<file path="src/rtl/uart_cmd_parser.sv">
// uart_cmd_parser: parses host commands arriving byte-by-byte from a UART
// receiver and answers each terminated command over the UART transmitter.
//   "D<c><h><h>" CR : set PWM duty channel c ('0'-'3') to hex hh
//   "L<h><h>"    CR : set led_cmd to hh[5:0]
// A good command answers "K" LF and a rejected one answers "E" LF.
// Ports:
//   clk, rst         - clock and synchronous active-high reset
//   rx_data/rx_valid - received byte and its one-cycle strobe
//   tx_busy          - transmitter busy
//   tx_data/tx_valid - response byte and its one-cycle launch strobe
//   duty             - four 8-bit duty values, channel n at [8n+7:8n]
//   led_cmd          - host-commanded LED pattern
//   rx_drop          - one-cycle pulse when a byte is discarded during a response
module uart_cmd_parser #(
  parameter logic [7:0] DUTY_RST = 8'd128,
  parameter logic [5:0] LED_RST  = 6'd0
) (
  input  logic        clk,
  input  logic        rst,
  input  logic [7:0]  rx_data,
  input  logic        rx_valid,
  input  logic        tx_busy,
  output logic [7:0]  tx_data,
  output logic        tx_valid,
  output logic [31:0] duty,
  output logic [5:0]  led_cmd,
  output logic        rx_drop
);

  localparam logic [7:0] CH_CR = 8'h0D;
  localparam logic [7:0] CH_LF = 8'h0A;
  localparam logic [7:0] CH_OK = 8'h4B;
  localparam logic [7:0] CH_ER = 8'h45;

  typedef enum logic [2:0] {
    S_IDLE, S_CH, S_HI, S_LO, S_CR, S_FLUSH, S_RESP
  } state_t;

  typedef enum logic [1:0] {
    TX_SEND, TX_WAIT_BUSY, TX_WAIT_DONE
  } tx_phase_t;

  state_t     state;
  tx_phase_t  tx_phase;
  logic       resp_idx;   // 0: status byte, 1: trailing LF
  logic [7:0] status;
  logic       is_led;
  logic [1:0] chan;
  logic [3:0] nib_hi;
  logic [3:0] nib_lo;

  logic       hex_ok_c;
  logic [3:0] hex_val_c;

  // Hex digit decode of the incoming byte.
  always_comb begin
    hex_ok_c  = 1'b0;
    hex_val_c = 4'd0;
    if (rx_data >= 8'h30 && rx_data <= 8'h39) begin
      hex_ok_c  = 1'b1;
      hex_val_c = rx_data[3:0];
    end else if (rx_data >= 8'h41 && rx_data <= 8'h46) begin
      hex_ok_c  = 1'b1;
      hex_val_c = 4'(rx_data - 8'h37);
    end else if (rx_data >= 8'h61 && rx_data <= 8'h66) begin
      hex_ok_c  = 1'b1;
      hex_val_c = 4'(rx_data - 8'h57);
    end
  end

  // Parser, commit and response sequencer.
  always_ff @(posedge clk) begin
    if (rst) begin
      state    <= S_IDLE;
      tx_phase <= TX_SEND;
      resp_idx <= 1'b0;
      status   <= 8'd0;
      is_led   <= 1'b0;
      chan     <= 2'd0;
      nib_hi   <= 4'd0;
      nib_lo   <= 4'd0;
      tx_data  <= 8'd0;
      tx_valid <= 1'b0;
      rx_drop  <= 1'b0;
      duty     <= {4{DUTY_RST}};
      led_cmd  <= LED_RST;
    end else begin
      tx_valid <= 1'b0;
      rx_drop  <= 1'b0;
      case (state)
        S_IDLE: if (rx_valid) begin
          if (rx_data == 8'h44 || rx_data == 8'h64) begin
            is_led <= 1'b0;
            state  <= S_CH;
          end else if (rx_data == 8'h4C || rx_data == 8'h6C) begin
            is_led <= 1'b1;
            state  <= S_HI;
          end else if (rx_data != CH_CR && rx_data != CH_LF) begin
            state <= S_FLUSH;
          end
        end
        S_CH: if (rx_valid) begin
          if (rx_data >= 8'h30 && rx_data <= 8'h33) begin
            chan  <= rx_data[1:0];
            state <= S_HI;
          end else begin
            state <= S_FLUSH;
          end
        end
        S_HI: if (rx_valid) begin
          if (hex_ok_c) begin
            nib_hi <= hex_val_c;
            state  <= S_LO;
          end else begin
            state <= S_FLUSH;
          end
        end
        S_LO: if (rx_valid) begin
          if (hex_ok_c) begin
            nib_lo <= hex_val_c;
            state  <= S_CR;
          end else begin
            state <= S_FLUSH;
          end
        end
        S_CR: if (rx_valid) begin
          if (rx_data == CH_CR) begin
            if (is_led) led_cmd <= {nib_hi[1:0], nib_lo};
            else        duty[{chan, 3'b000} +: 8] <= {nib_hi, nib_lo};
            status   <= CH_OK;
            resp_idx <= 1'b0;
            tx_phase <= TX_SEND;
            state    <= S_RESP;
          end else begin
            state <= S_FLUSH;
          end
        end
        S_FLUSH: if (rx_valid && rx_data == CH_CR) begin
          status   <= CH_ER;
          resp_idx <= 1'b0;
          tx_phase <= TX_SEND;
          state    <= S_RESP;
        end
        S_RESP: begin
          if (rx_valid) rx_drop <= 1'b1;
          case (tx_phase)
            TX_SEND: if (!tx_busy) begin
              tx_valid <= 1'b1;
              tx_data  <= resp_idx ? CH_LF : status;
              tx_phase <= TX_WAIT_BUSY;
            end
            TX_WAIT_BUSY: if (tx_busy) tx_phase <= TX_WAIT_DONE;
            TX_WAIT_DONE: if (!tx_busy) begin
              if (resp_idx) begin
                state <= S_IDLE;
              end else begin
                resp_idx <= 1'b1;
                tx_phase <= TX_SEND;
              end
            end
            default: tx_phase <= TX_SEND;
          endcase
        end
        default: state <= S_IDLE;
      endcase
    end
  end

endmodule

</file>
<file path="config.mk">
export PLATFORM = asap7
export DESIGN_NAME = uart_cmd_parser
export DESIGN_NICKNAME = d
export VERILOG_FILES = /design/src/rtl/uart_cmd_parser.sv
export SDC_FILE = /design/constraint.sdc
export NUM_CORES = 1
export LEC_CHECK = 0
export BUFFER_PORTS_ARGS = -buffer_cell BUFx2_ASAP7_75t_R
export CELL_PAD_IN_SITES_DETAIL_PLACEMENT = 1
export CELL_PAD_IN_SITES_GLOBAL_PLACEMENT = 2
export CORE_MARGIN = 0.5
export CORE_UTILIZATION = 39
export CORNER = WC
export CTS_CLUSTER_SIZE = 14
export DETAILED_ROUTE_END_ITERATION = 10
export GPL_TIMING_DRIVEN = 0
export PLACE_DENSITY_LB_ADDON = 0.1
export SYNTH_ARGS = -nofsm -noshare
export SYNTH_HDL_FRONTEND = slang
export SYNTH_SLANG_ARGS = --single-unit
</file>
<file path="constraint.sdc">
# times in ps, capacitances in fF
create_clock -name clk -period 1100 [get_ports clk]
set_clock_uncertainty 5 [all_clocks]
set_input_delay 110 -clock clk [delete_from_list [all_inputs] [get_ports clk]]
set_output_delay 110 -clock clk [all_outputs]
set_load 5 [all_outputs]
</file>
# Word-level counts from Yosys, hierarchy flattened
# Index checks and enable logic that the tools add are counted.
# W data, S select, Z words.
[totals]
inputBits = 12
elab_cells = 133
regBits = 73
[classes]
muxes = 48
n_bitwise = 4
n_eq_ne = 30
n_reduce_logical = 26
n_shift = 2
n_addsub = 3
magnitude_cmp = 7
[op_table]
columns = ["operator", "n"]
rows = [
  ["$mux W3", 14],
  ["$bwmux W32", 1],
  ["$eq A8 B7 Y1 const B", 4],
  ["$mux W8", 4],
  ["$shift A8 B7 Y32 const A", 1],
  ["$shiftx A8 B7 Y32", 1],
  ["$pmux W3 S7", 1],
  ["$ne A2 B2 Y1 const B", 10],
  ["$ge A8 B7 Y1 const B", 2],
  ["$le A8 B6 Y1 const B", 2],
  ["$le A8 B7 Y1 const B", 2],
  ["$mux W2", 8],
  ["$ne A8 B4 Y1 const B", 2],
  ["$pmux W8 S2", 1],
  ["$reduce_and A3 Y1", 5],
  ["$mux W1", 13],
  ["$mux W4", 3],
  ["$ne A3 B3 Y1 const B", 4],
  ["$pmux W2 S3", 2],
  ["$reduce_and A4 Y1", 3],
  ["$reduce_and A10 Y1", 1],
  ["$eq A3 B3 Y1 const B", 3],
  ["$eq A8 B4 Y1 const B", 1],
  ["$ge A8 B6 Y1 const B", 1],
  ["19 further kinds", 31],
]

# Logic depth before layout (Yosys ltp)
# Gate-level depths: netlist of run 1.
[logic_depth]
ltp_word = 8
depth_mapped = 9
depth_no_buf = 6

# Least setup slack after synthesis of run 1
# No wires, ideal clock.
[synth_path]
path_type = "input-to-reg"
from = "input port rx_data[5]"
to = "register resp_idx"
cell_stages = 7
arrival_ps = 473.5
setup_ps = 27.3
path_slack_ps = 594.2
required_time_ps = 1067.7
cell_sequence = "OR4x1 -> OR5x1 -> AO222x2 -> OR4x1 -> NAND2x1 -> OA211x2 -> BUFx3"
[synth_via]
elab_chain_cells = 4
word_cells_on_any_way = 5
cone_classes = "eq/ne: 3; reduce/logical: 2"
[synth_rtl]
columns = ["item", "line_no", "rtl"]
rows = [
  ["start: declaration", "20", "input logic [7:0] rx_data,"],
  ["$eq A8 B4 Y1 (*)", "127, 138", ""],
  ["$logic_and A1 B1 Y1", "138", "S_FLUSH: if (rx_valid && rx_data == CH_CR) begin"],
  ["$ne A2 B2 Y1 (no line)", "-", ""],
  ["$reduce_and A6 Y1 (no line) (*)", "-", ""],
  ["end signal: assignment", "131", "resp_idx <= 1'b0;"],
  ["end signal: assignment", "140", "resp_idx <= 1'b0;"],
  ["end signal: assignment", "157", "resp_idx <= 1'b1;"],
  ["end: declaration", "45", "logic resp_idx;"],
]
# Every way passes the cells marked *; elsewhere a longest branch is shown, timed or not.
# A chain may end at the register's enable or synchronous reset.

# Worst setup path after layout of run 1
[layout_path]
from = "register state[2]"
to = "register duty[9]"
[layout_via]
elab_chain_cells = 2
[layout_rtl]
columns = ["item", "line_no", "rtl"]
rows = [
  ["start: declaration", "43", "state_t state;"],
  ["start signal: assignment", "74", "state <= S_IDLE;"],
  ["start signal: assignment", "94", "state <= S_CH;"],
  ["start signal: assignment", "97", "state <= S_HI;"],
  ["$eq A3 B3 Y1", "90", "case (state)"],
  ["$reduce_and A4 Y1 (no line)", "-", ""],
  ["end signal: assignment", "85", "duty <= {4{DUTY_RST}};"],
  ["end signal: indexed assignment", "129", "else duty[{chan, 3'b000} +: 8] <= {nib_hi, nib_lo};"],
  ["end: declaration", "25", "output logic [31:0] duty,"],
]
# Every way passes these cells.

==> results.yml, run 1 <==
cells_and_area:
  postLayoutCoreUtil_pct: 46.50
  drive_gt1_share_pct: 43.06
  antenna_cells: 0
  area_delta_synth_final_pct: 17.29
  nets: 497
floorplan:
  io_pins: 60
  fp.dieH_um: 12.19
  die-area_sq_um: 148.5
  fp.dieW_um: 12.19
  initial_utilization_pct: 39.64
  core_sq_um: 123.1
  rows: 41
clocking:
  post_cts_resized: 0
  root_buffer: "BUFx4"
  path_clk_slew_ps: 32
  cts_tree: "done"
  cts_setup_buffers: 0
  clock_latency_ps: 92
  cts_sinks: 63
  cts_buffer_depth: 2
  cts-htree-levels: 3
  cts_hold_buf: 0
  cts_buffers: 9
drt:
  routed-wl-m4_um: 60
  postRouteAntennaNets: 0
  drtIter0Drc: 111
  vias: 3656
  wl_m2_um: 460
  viasPerCell: 6.392
  drc: 0
  wl_m3_um: 461
  wirelength_mm: 1.025
  drtPass1Iterations: 4
  wl_per_cell_um: 1.792
yosys:
  syn_inst: 420
  syn_area_sq_um: 48.81
  ys_seq_area_share_pct: 37.63
  synth_area_per_cell_sq_um: 0.1162
  synth.distinct_cells: 27
  ys_warn_count: 1
  synth_seq_cells: 63
worst_setup_path:
  cp_data_required_time_ps: 1169
  critPathKind: "flop to flop"
  path_delay_family: "buffers and inverters"
  critPathArrivalTime_ps: 563
  cp_num_buf_inv: 4
  critPathMaxFanout: 10
  worst-path-stages: 8
  worstRegToRegCells: 8
  path_cells: "BUFx2 > INVx2 > AND2x2 > AND5x2 > BUFx2 > AO21x1 > OA211x2 > BUFx2"
  worst_path_most_repeated_cell: "BUFx2"
  startpoint_type: "flop"
  end_kind: "flop"
  slowest_delay_ps: 83
  cp_slowest_cell: "AND5x2"
global_route:
  grt_pass1_vias: 3388
  grt-ovfl-total: 0
  grt_max_degree: 12
  grt_pass1_wl_mm: 1.645
  grtUsageTotal_pct: 8.835
hold_path:
  holdPathStages: 3
  hp-class: "primary input to flop"
pwr:
  peakVddDrop_v: 0.001090
  p_leak_nw: 837.3
  fin_total_pwr_uw: 134.0
  powerDensity_mw_per_mm2: 2341
sta:
  finalHoldWorstSlack_ps: 72.33
  tns_ps: 0
  max_slew_margin_pct: 63.70
  setup_violations: 0
  tightestPinTransition_ps: 116.2
  fmax_mhz: 2028
  period_needed_ps: 493.1
  drv_slew: 0
  period_share_pct: 44.83
  timing.final.hold_violations: 0
  rsz0062_at_grt: "no"
run_status:
  status: "finished, final reports clean"
place:
  dp_hpwl_um: 779.6
  io_buffers: 52
  place_congestion: 0.5407
flow_run:
  maxCapViolations: 0
==> placed cells by master, fill, tap and decap left out, drive strengths merged, types with 9 or more instances in the layout <==
cell / netlist / final
BUF: 68 / 134
NAND2: 32 / 32
DFFHQN: 63 / 63
AND2: 12 / 12
AO21: 40 / 40
OA211: 43 / 43
INV: 67 / 69
OR2: 9 / 9
AND3: 13 / 13
OR3: 18 / 18
==> kinds of logic after synthesis <==
| group | count (synthesis) | synth area share (%) |
|---|---|---|
| simple gates | 114 | 22.40 |
| other cells | 1 | 0.08961 |
| buf+inv | 135 | 16.37 |
| compound gates | 107 | 23.51 |
| flops | 63 | 37.63 |
==> synthesized netlist by cell type (all sizes together) <==
cell | n | area, sq um
BUF | 68 | 5.045
INV | 67 | 2.945
DFFHQN | 63 | 18.37
OA211 | 43 | 5.016
AO21 | 40 | 3.499
NAND2 | 32 | 2.799
OR3 | 18 | 1.575
AND3 | 13 | 1.137
AND2 | 12 | 1.108
OR2 | 9 | 0.7873
AND4 | 8 | 0.8165
AND5 | 7 | 1.166
OA21 | 7 | 0.7144
OAI21 | 7 | 0.8165
NOR2 | 6 | 0.5249
AOI21 | 5 | 0.5832
OR4 | 5 | 0.5103
AOI211 | 3 | 0.5249
OR5 | 3 | 0.3499
AO222 | 1 | 0.1750
AOI22 | 1 | 0.1458
NOR3 | 1 | 0.1604
TIELO | 1 | 0.04374
==> final timing paths <==
check	startpoint	end	slack, ps
setup / recovery	state[2]$_SDFFE_PP0P_	duty[9]$_SDFFE_PP0P_	607
hold reg to reg	status[0]$_SDFFE_PP0P_	status[0]$_SDFFE_PP0P_	74
hold / removal	tx_busy	tx_data[3]$_SDFFE_PP0P_	72
setup reg to reg	state[2]$_SDFFE_PP0P_	duty[9]$_SDFFE_PP0P_	607
==> per-stage QoR <==
step	worst slack, ps	std cells	cell area [sq um]
CTS	606.2	572	57.26
floorplan	594.2	422	48.90
global placement	538.0	556	55.08
global route	589.1	572	57.26
finish	606.9	572	57.26
detailed placement	538.8	556	55.08
==> power breakdown <==
| group | internal (mW) | switching, mW |
|---|---|---|
| clock | 0.0279 | 0.0205 |
| combinational | 0.0119 | 0.0162 |
| sequential | 0.0557 | 0.00111 |
| total | 0.0954 | 0.0378 |
==> final cells by class <==
type                    count  area (sq um)
flip-flops and latches     63         18.37
clock inverters             2        0.1750
fillers                   877         65.89
repair buffers             52         3.791
inverters                  67         2.945
plain buffers              68         5.045
well taps                  82         2.391
clock buffers              14         1.997
tie cells                   3        0.1312
multi-input cells         221         22.41
==> state kept, by name, indices dropped and copies added (netlist names) <==
name      flops
chan          2
duty         32
is_led        1
led_cmd       6
nib_hi        4
nib_lo        4
resp_idx      1
rx_drop       1
state         3
status        3
tx_data       3
tx_phase      2
tx_valid      1
==> tightest hold or removal path, delay by kind of cell <==
family | cells | cell delay [ps]
buf+inv | 1 | 23
compound gates | 1 | 27
simple gates | 1 | 31
==> routing by layer <==
metal	GRT usage (%)	vias up	share of wire, %
M1	-	1499	-
M2	21.51	1945	45
M3	15.75	160	45
M4	2.436	48	5.9
M5	3.901	2	4.0
M6	0	2	0
M7	0.1550	-	0.098
(Power assumes the default switching activity.)
==> inputs of run 2 (changes only) <==
--- a/config.mk
+++ b/config.mk
@@ -9,7 +9,7 @@
 export CELL_PAD_IN_SITES_DETAIL_PLACEMENT = 1
 export CELL_PAD_IN_SITES_GLOBAL_PLACEMENT = 2
 export CORE_MARGIN = 0.5
-export CORE_UTILIZATION = 39
+export CORE_UTILIZATION = 36
 export CORNER = WC
 export CTS_CLUSTER_SIZE = 14
 export DETAILED_ROUTE_END_ITERATION = 10
==> constraint.sdc (replaced) <==
# times in ps, capacitances in fF
create_clock -name clk -period 503 [get_ports clk]
set_clock_uncertainty 5 [all_clocks]
set_input_delay 50.3 -clock clk [delete_from_list [all_inputs] [get_ports clk]]
set_output_delay 50.3 -clock clk [all_outputs]
set_load 5 [all_outputs]
==> results.yml, run 2 (synthesis results as in run 1) <==
sta:
  period_share_pct: 95.15
  fmax_mhz: 2089
  period_needed_ps: 478.6
  max_slew_margin_pct: 63.53
  rsz0062_at_grt: "no"
  tns_ps: 0
  setup_violations: 0
  finalHoldWorstSlack_ps: 14.03
  worst_slack_ps: 24.38
  drv_slew: 0
  tightestPinTransition_ps: 116.7
  timing.final.hold_violations: 0
worst_setup_path:
  path_cells: "BUFx2 > INVx3 > AND2x2 > AND5x1 > AND2x4 > BUFx3 > NAND2x1 > OA211x2 > BUFx3"
  cp_slowest_cell: "DFFHQNx1"
  critPathArrivalTime_ps: 563
  end_kind: "flop"
  startpoint_type: "flop"
  slowest_delay_ps: 76
  critPathKind: "flop to flop"
  cp_data_required_time_ps: 587
  worst_path_most_repeated_cell: "BUFx3"
  critPathMaxFanout: 10
global_route:
  grt-ovfl-total: 0
  m3_usage_pct: 16.42
  grt_util_m2_pct: 20.33
  grtUsageTotal_pct: 8.661
  grt_pass1_vias: 3528
  grt_max_degree: 11
  use_m4_pct: 2.609
  grt_pass1_wl_mm: 1.724
  grt-busiest-layer: "M2"
cells_and_area:
  layout_common_cells: "BUFx2 (114), INVx1 (66), DFFHQNx1 (63)"
  nets: 497
  final_common_cell: "BUFx2"
  multi_input_area_sq_um: 22.41
  area_delta_synth_final_pct: 16.43
  drive_gt1_share_pct: 42.94
  fillers: 902
  largest_reg_flops: 32
  antenna_cells: 0
  top_regs: "duty x32, led_cmd x6"
  regMostFlops: "duty"
  seq_area_sq_um: 18.37
drt:
  drtIter0Drc: 118
  wirelength_mm: 1.083
  wl_per_cell_um: 1.890
  vias: 3655
  routed-wl-m4_um: 48
  wl_m3_um: 513
  drc: 0
  postRouteAntennaNets: 0
  wl_m2_um: 492
  drtPass1Iterations: 3
  viasPerCell: 6.379
floorplan:
  fp.dieH_um: 12.64
  rows: 42
  io_pins: 60
  core_sq_um: 131.0
  die-area_sq_um: 159.9
  fp.dieW_um: 12.64
  initial_utilization_pct: 37.25
pwr:
  peakVddDrop_v: 0.001494
  powerDensity_mw_per_mm2: 4799
  p_leak_nw: 827.3
  fin_total_pwr_uw: 272.7
run_status:
  status: "finished, final reports clean"
flow_run:
  maxCapViolations: 0
clocking:
  post_cts_resized: 0
  clock_latency_ps: 91
  path_clk_slew_ps: 31
  cts_setup_buffers: 0
  cts_buffer_depth: 2
  cts_buffers: 9
  cts_sinks: 63
  cts_hold_buf: 0
  cts_tree: "done"
  root_buffer: "BUFx4"
  cts-htree-levels: 3
place:
  pre_cts_slack_ps: -1.861
  place_congestion: 0.5188
  io_buffers: 52
  dp_hpwl_um: 817.1
hold_path:
  hp-class: "primary input to flop"
run 2: power breakdown:
group,internal (mW),switching [mW]
registers,0.122,0.00251
clock network,0.0437,0.0417
logic,0.0261,0.0361
run 2: cell type report:
type,count,share of cell area (%)
Sequential cell,63,32.32
Tie cell,3,0.2309
Timing Repair Buffer,52,6.670
Clock buffer,13,2.668
Clock inverter,2,0.2565
Inverter,67,5.208
Tap cell,84,4.310
Multi-Input combinational cell,221,39.43
Buffer,68,8.902
run 2: final timing paths:
path | start | end | slack (ps) | cells after the start
worst max-delay path | state[2]$_SDFFE_PP0P_ | duty[6]$_SDFFE_PP0P_ | 24 | 9
worst min-delay path | tx_busy | tx_data[3]$_SDFFE_PP0P_ | 14 | 3
worst max register to register | state[2]$_SDFFE_PP0P_ | duty[6]$_SDFFE_PP0P_ | 24 | 9
worst min register to register | status[0]$_SDFFE_PP0P_ | status[0]$_SDFFE_PP0P_ | 75 | 1
run 2: worst max-delay path, delay by kind of cell (launching register included):
family	cells	cell delay [ps]
flip-flops	1	76
AND/OR/NAND/NOR	4	177
buffers and inverters	4	161
AO/OA/AOI/OAI	1	53
run 2: metal layers:
layer / share of wire, % / up-vias
M1: - / 1498
M2: 45 / 2008
M3: 47 / 109
M4: 4.4 / 40
M5: 2.7 / 0
M6: 0 / 0
M7: 0 / -
run 2: per-stage QoR:
stage                     instance area, sq um  utilization, %  cells
after floorplan                          48.90               -    422
after global placement                   55.14           42.08    558
after detailed placement                 55.14           42.08    558
after CTS                                56.80           43.35    573
after global routing                     56.83           43.37    573
final                                    56.83           43.37    573
==> inputs of run 3 (changes only) <==
--- a/config.mk
+++ b/config.mk
@@ -14,6 +14,7 @@
 export CTS_CLUSTER_SIZE = 14
 export DETAILED_ROUTE_END_ITERATION = 10
 export GPL_TIMING_DRIVEN = 0
+export MAX_ROUTING_LAYER = M5
 export PLACE_DENSITY_LB_ADDON = 0.1
 export SYNTH_ARGS = -nofsm -noshare
 export SYNTH_HDL_FRONTEND = slang
==> results.yml, run 3 (synthesis results as in run 1) <==
pwr:
  powerDensity_mw_per_mm2: 4805
  p_leak_nw: 827.3
  peakVddDrop_v: 0.001496
worst_setup_path:
  end_kind: "flop"
  rrSetupSlack_ps: 24
  startpoint_type: "flop"
  cp_slowest_cell: "DFFHQNx1"
  slowest_delay_ps: 76
  critPathKind: "flop to flop"
  critPathArrivalTime_ps: 564
  worst_r2r_endpoint: "duty[6]$_SDFFE_PP0P_"
  cp_data_required_time_ps: 588
  worstRegToRegCells: 9
  worst_path_most_repeated_cell: "BUFx3"
  path_cells: "BUFx2 > INVx3 > AND2x2 > AND5x1 > AND2x4 > BUFx3 > NAND2x1 > OA211x2 > BUFx3"
  rr_startpoint: "state[2]$_SDFFE_PP0P_"
  critPathMaxFanout: 10
floorplan:
  fp.dieH_um: 12.64
  core_sq_um: 131.0
  io_pins: 60
  die-area_sq_um: 159.9
  initial_utilization_pct: 37.25
  fp.dieW_um: 12.64
  rows: 42
drt:
  drc: 0
  wl_m3_um: 507
  vias: 3683
  drtPass1Iterations: 4
  wl_m2_um: 492
  top_layer: "M5"
  wl_per_cell_um: 1.892
  postRouteAntennaNets: 0
  routed-wl-m4_um: 54
  wirelength_mm: 1.084
  drtIter0Drc: 109
  viasPerCell: 6.428
hold_path:
  hp-class: "primary input to flop"
  holdPathStages: 3
  holdPathEnd: "tx_data[3]$_SDFFE_PP0P_"
  min_from: "tx_busy"
sta:
  period_needed_ps: 479.2
  drv_slew: 0
  tightestPinTransition_ps: 116.2
  setup_violations: 0
  max_slew_margin_pct: 63.70
  timing.final.hold_violations: 0
  finalHoldWorstSlack_ps: 13.60
  rsz0062_at_grt: "no"
  period_share_pct: 95.28
  fmax_mhz: 2087
clocking:
  cts_tree: "done"
  path_clk_slew_ps: 31
  cts_buffer_depth: 2
  cts_buffers: 9
  cts_sinks: 63
  clock_latency_ps: 92
  cts_hold_buf: 0
  cts-htree-levels: 3
  root_buffer: "BUFx4"
cells_and_area:
  regMostFlops: "duty"
  top_regs: "duty x32, led_cmd x6"
  largest_reg_flops: 32
  final_area_sq_um: 56.83
  antenna_cells: 0
  postLayoutCoreUtil_pct: 43.37
  layout_common_cells: "BUFx2 (114), INVx1 (66), DFFHQNx1 (63)"
  area_delta_synth_final_pct: 16.43
  final_common_cell: "BUFx2"
  nets: 497
  drive_gt1_share_pct: 42.94
place:
  place_congestion: 0.5591
  dp_hpwl_um: 817.1
  io_buffers: 52
  place_area_sq_um: 55.14
global_route:
  grt-ovfl-total: 0
  grtUsageTotal_pct: 11.28
  grt_pass1_vias: 3535
  grt_max_degree: 11
  grt_pass1_wl_mm: 1.726
flow_run:
  maxCapViolations: 0
run_status:
  status: "finished, final reports clean"
## run 3: timing repair
action / CTS / global route
gates resized for setup: 0 / 2
endpoints found under the setup margin: 0 / 13
setup buffers: 0 / 0
hold endpoints to repair: 0 / 0
## run 3: worst max-delay path by stage
stage	end	depth (start not counted)	startpoint
6_report	duty[6]$_SDFFE_PP0P_	9	state[2]$_SDFFE_PP0P_
5_1_grt	duty[5]$_SDFFE_PP0P_	9	state[2]$_SDFFE_PP0P_
4_1_cts	duty[30]$_SDFFE_PP0P_	8	state[2]$_SDFFE_PP0P_
3_5_place_dp	resp_idx$_SDFFE_PP0P_	8	rx_data[4]
3_3_place_gp	resp_idx$_SDFFE_PP0P_	8	rx_data[4]
2_1_floorplan	duty[30]$_SDFFE_PP0P_	8	state[2]$_SDFFE_PP0P_
## run 3: cell type report
cell class	instances	area, sq um
buffer	68	5.059
clock buffer	13	1.516
clock inverter	2	0.1458
fill	902	74.21
inverter	67	2.960
multi-input combinational	221	22.41
sequential	63	18.37
tap	84	2.449
tie	3	0.1312
timing repair buffer	52	3.791
## run 3: power breakdown
group          internal, mW  leakage (nW)  switching, mW
clock network        0.0437          28.3         0.0420
logic                0.0261           637         0.0362
registers             0.122           162        0.00252
## run 3: routing by layer
layer	GRT usage, %	up-vias
M1	-	1498
M2	20.42	2021
M7	-	-
M3	16.26	123
M6	-	0
M5	2.677	0
M4	3.081	41
## run 3: metrics by stage
stage               power [mW]  instances  worst slack (ps)  setup TNS, ps
finish                  0.2731        573             23.76              0
CTS                     0.2742        573             8.208              0
global placement        0.1911        558            -2.592         -2.592
detailed placement      0.1916        558            -1.894         -1.894
floorplan               0.1819        422             51.63              0
global route            0.2817        573             7.735              0
## run 3: critical path: cells and delay by family (launching register included)
kind                   cells  cell delay, ps
buffers and inverters      4             162
AOI/OAI and AO/OA          1              53
DFF                        1              76
and+or+nand+nor            4             177
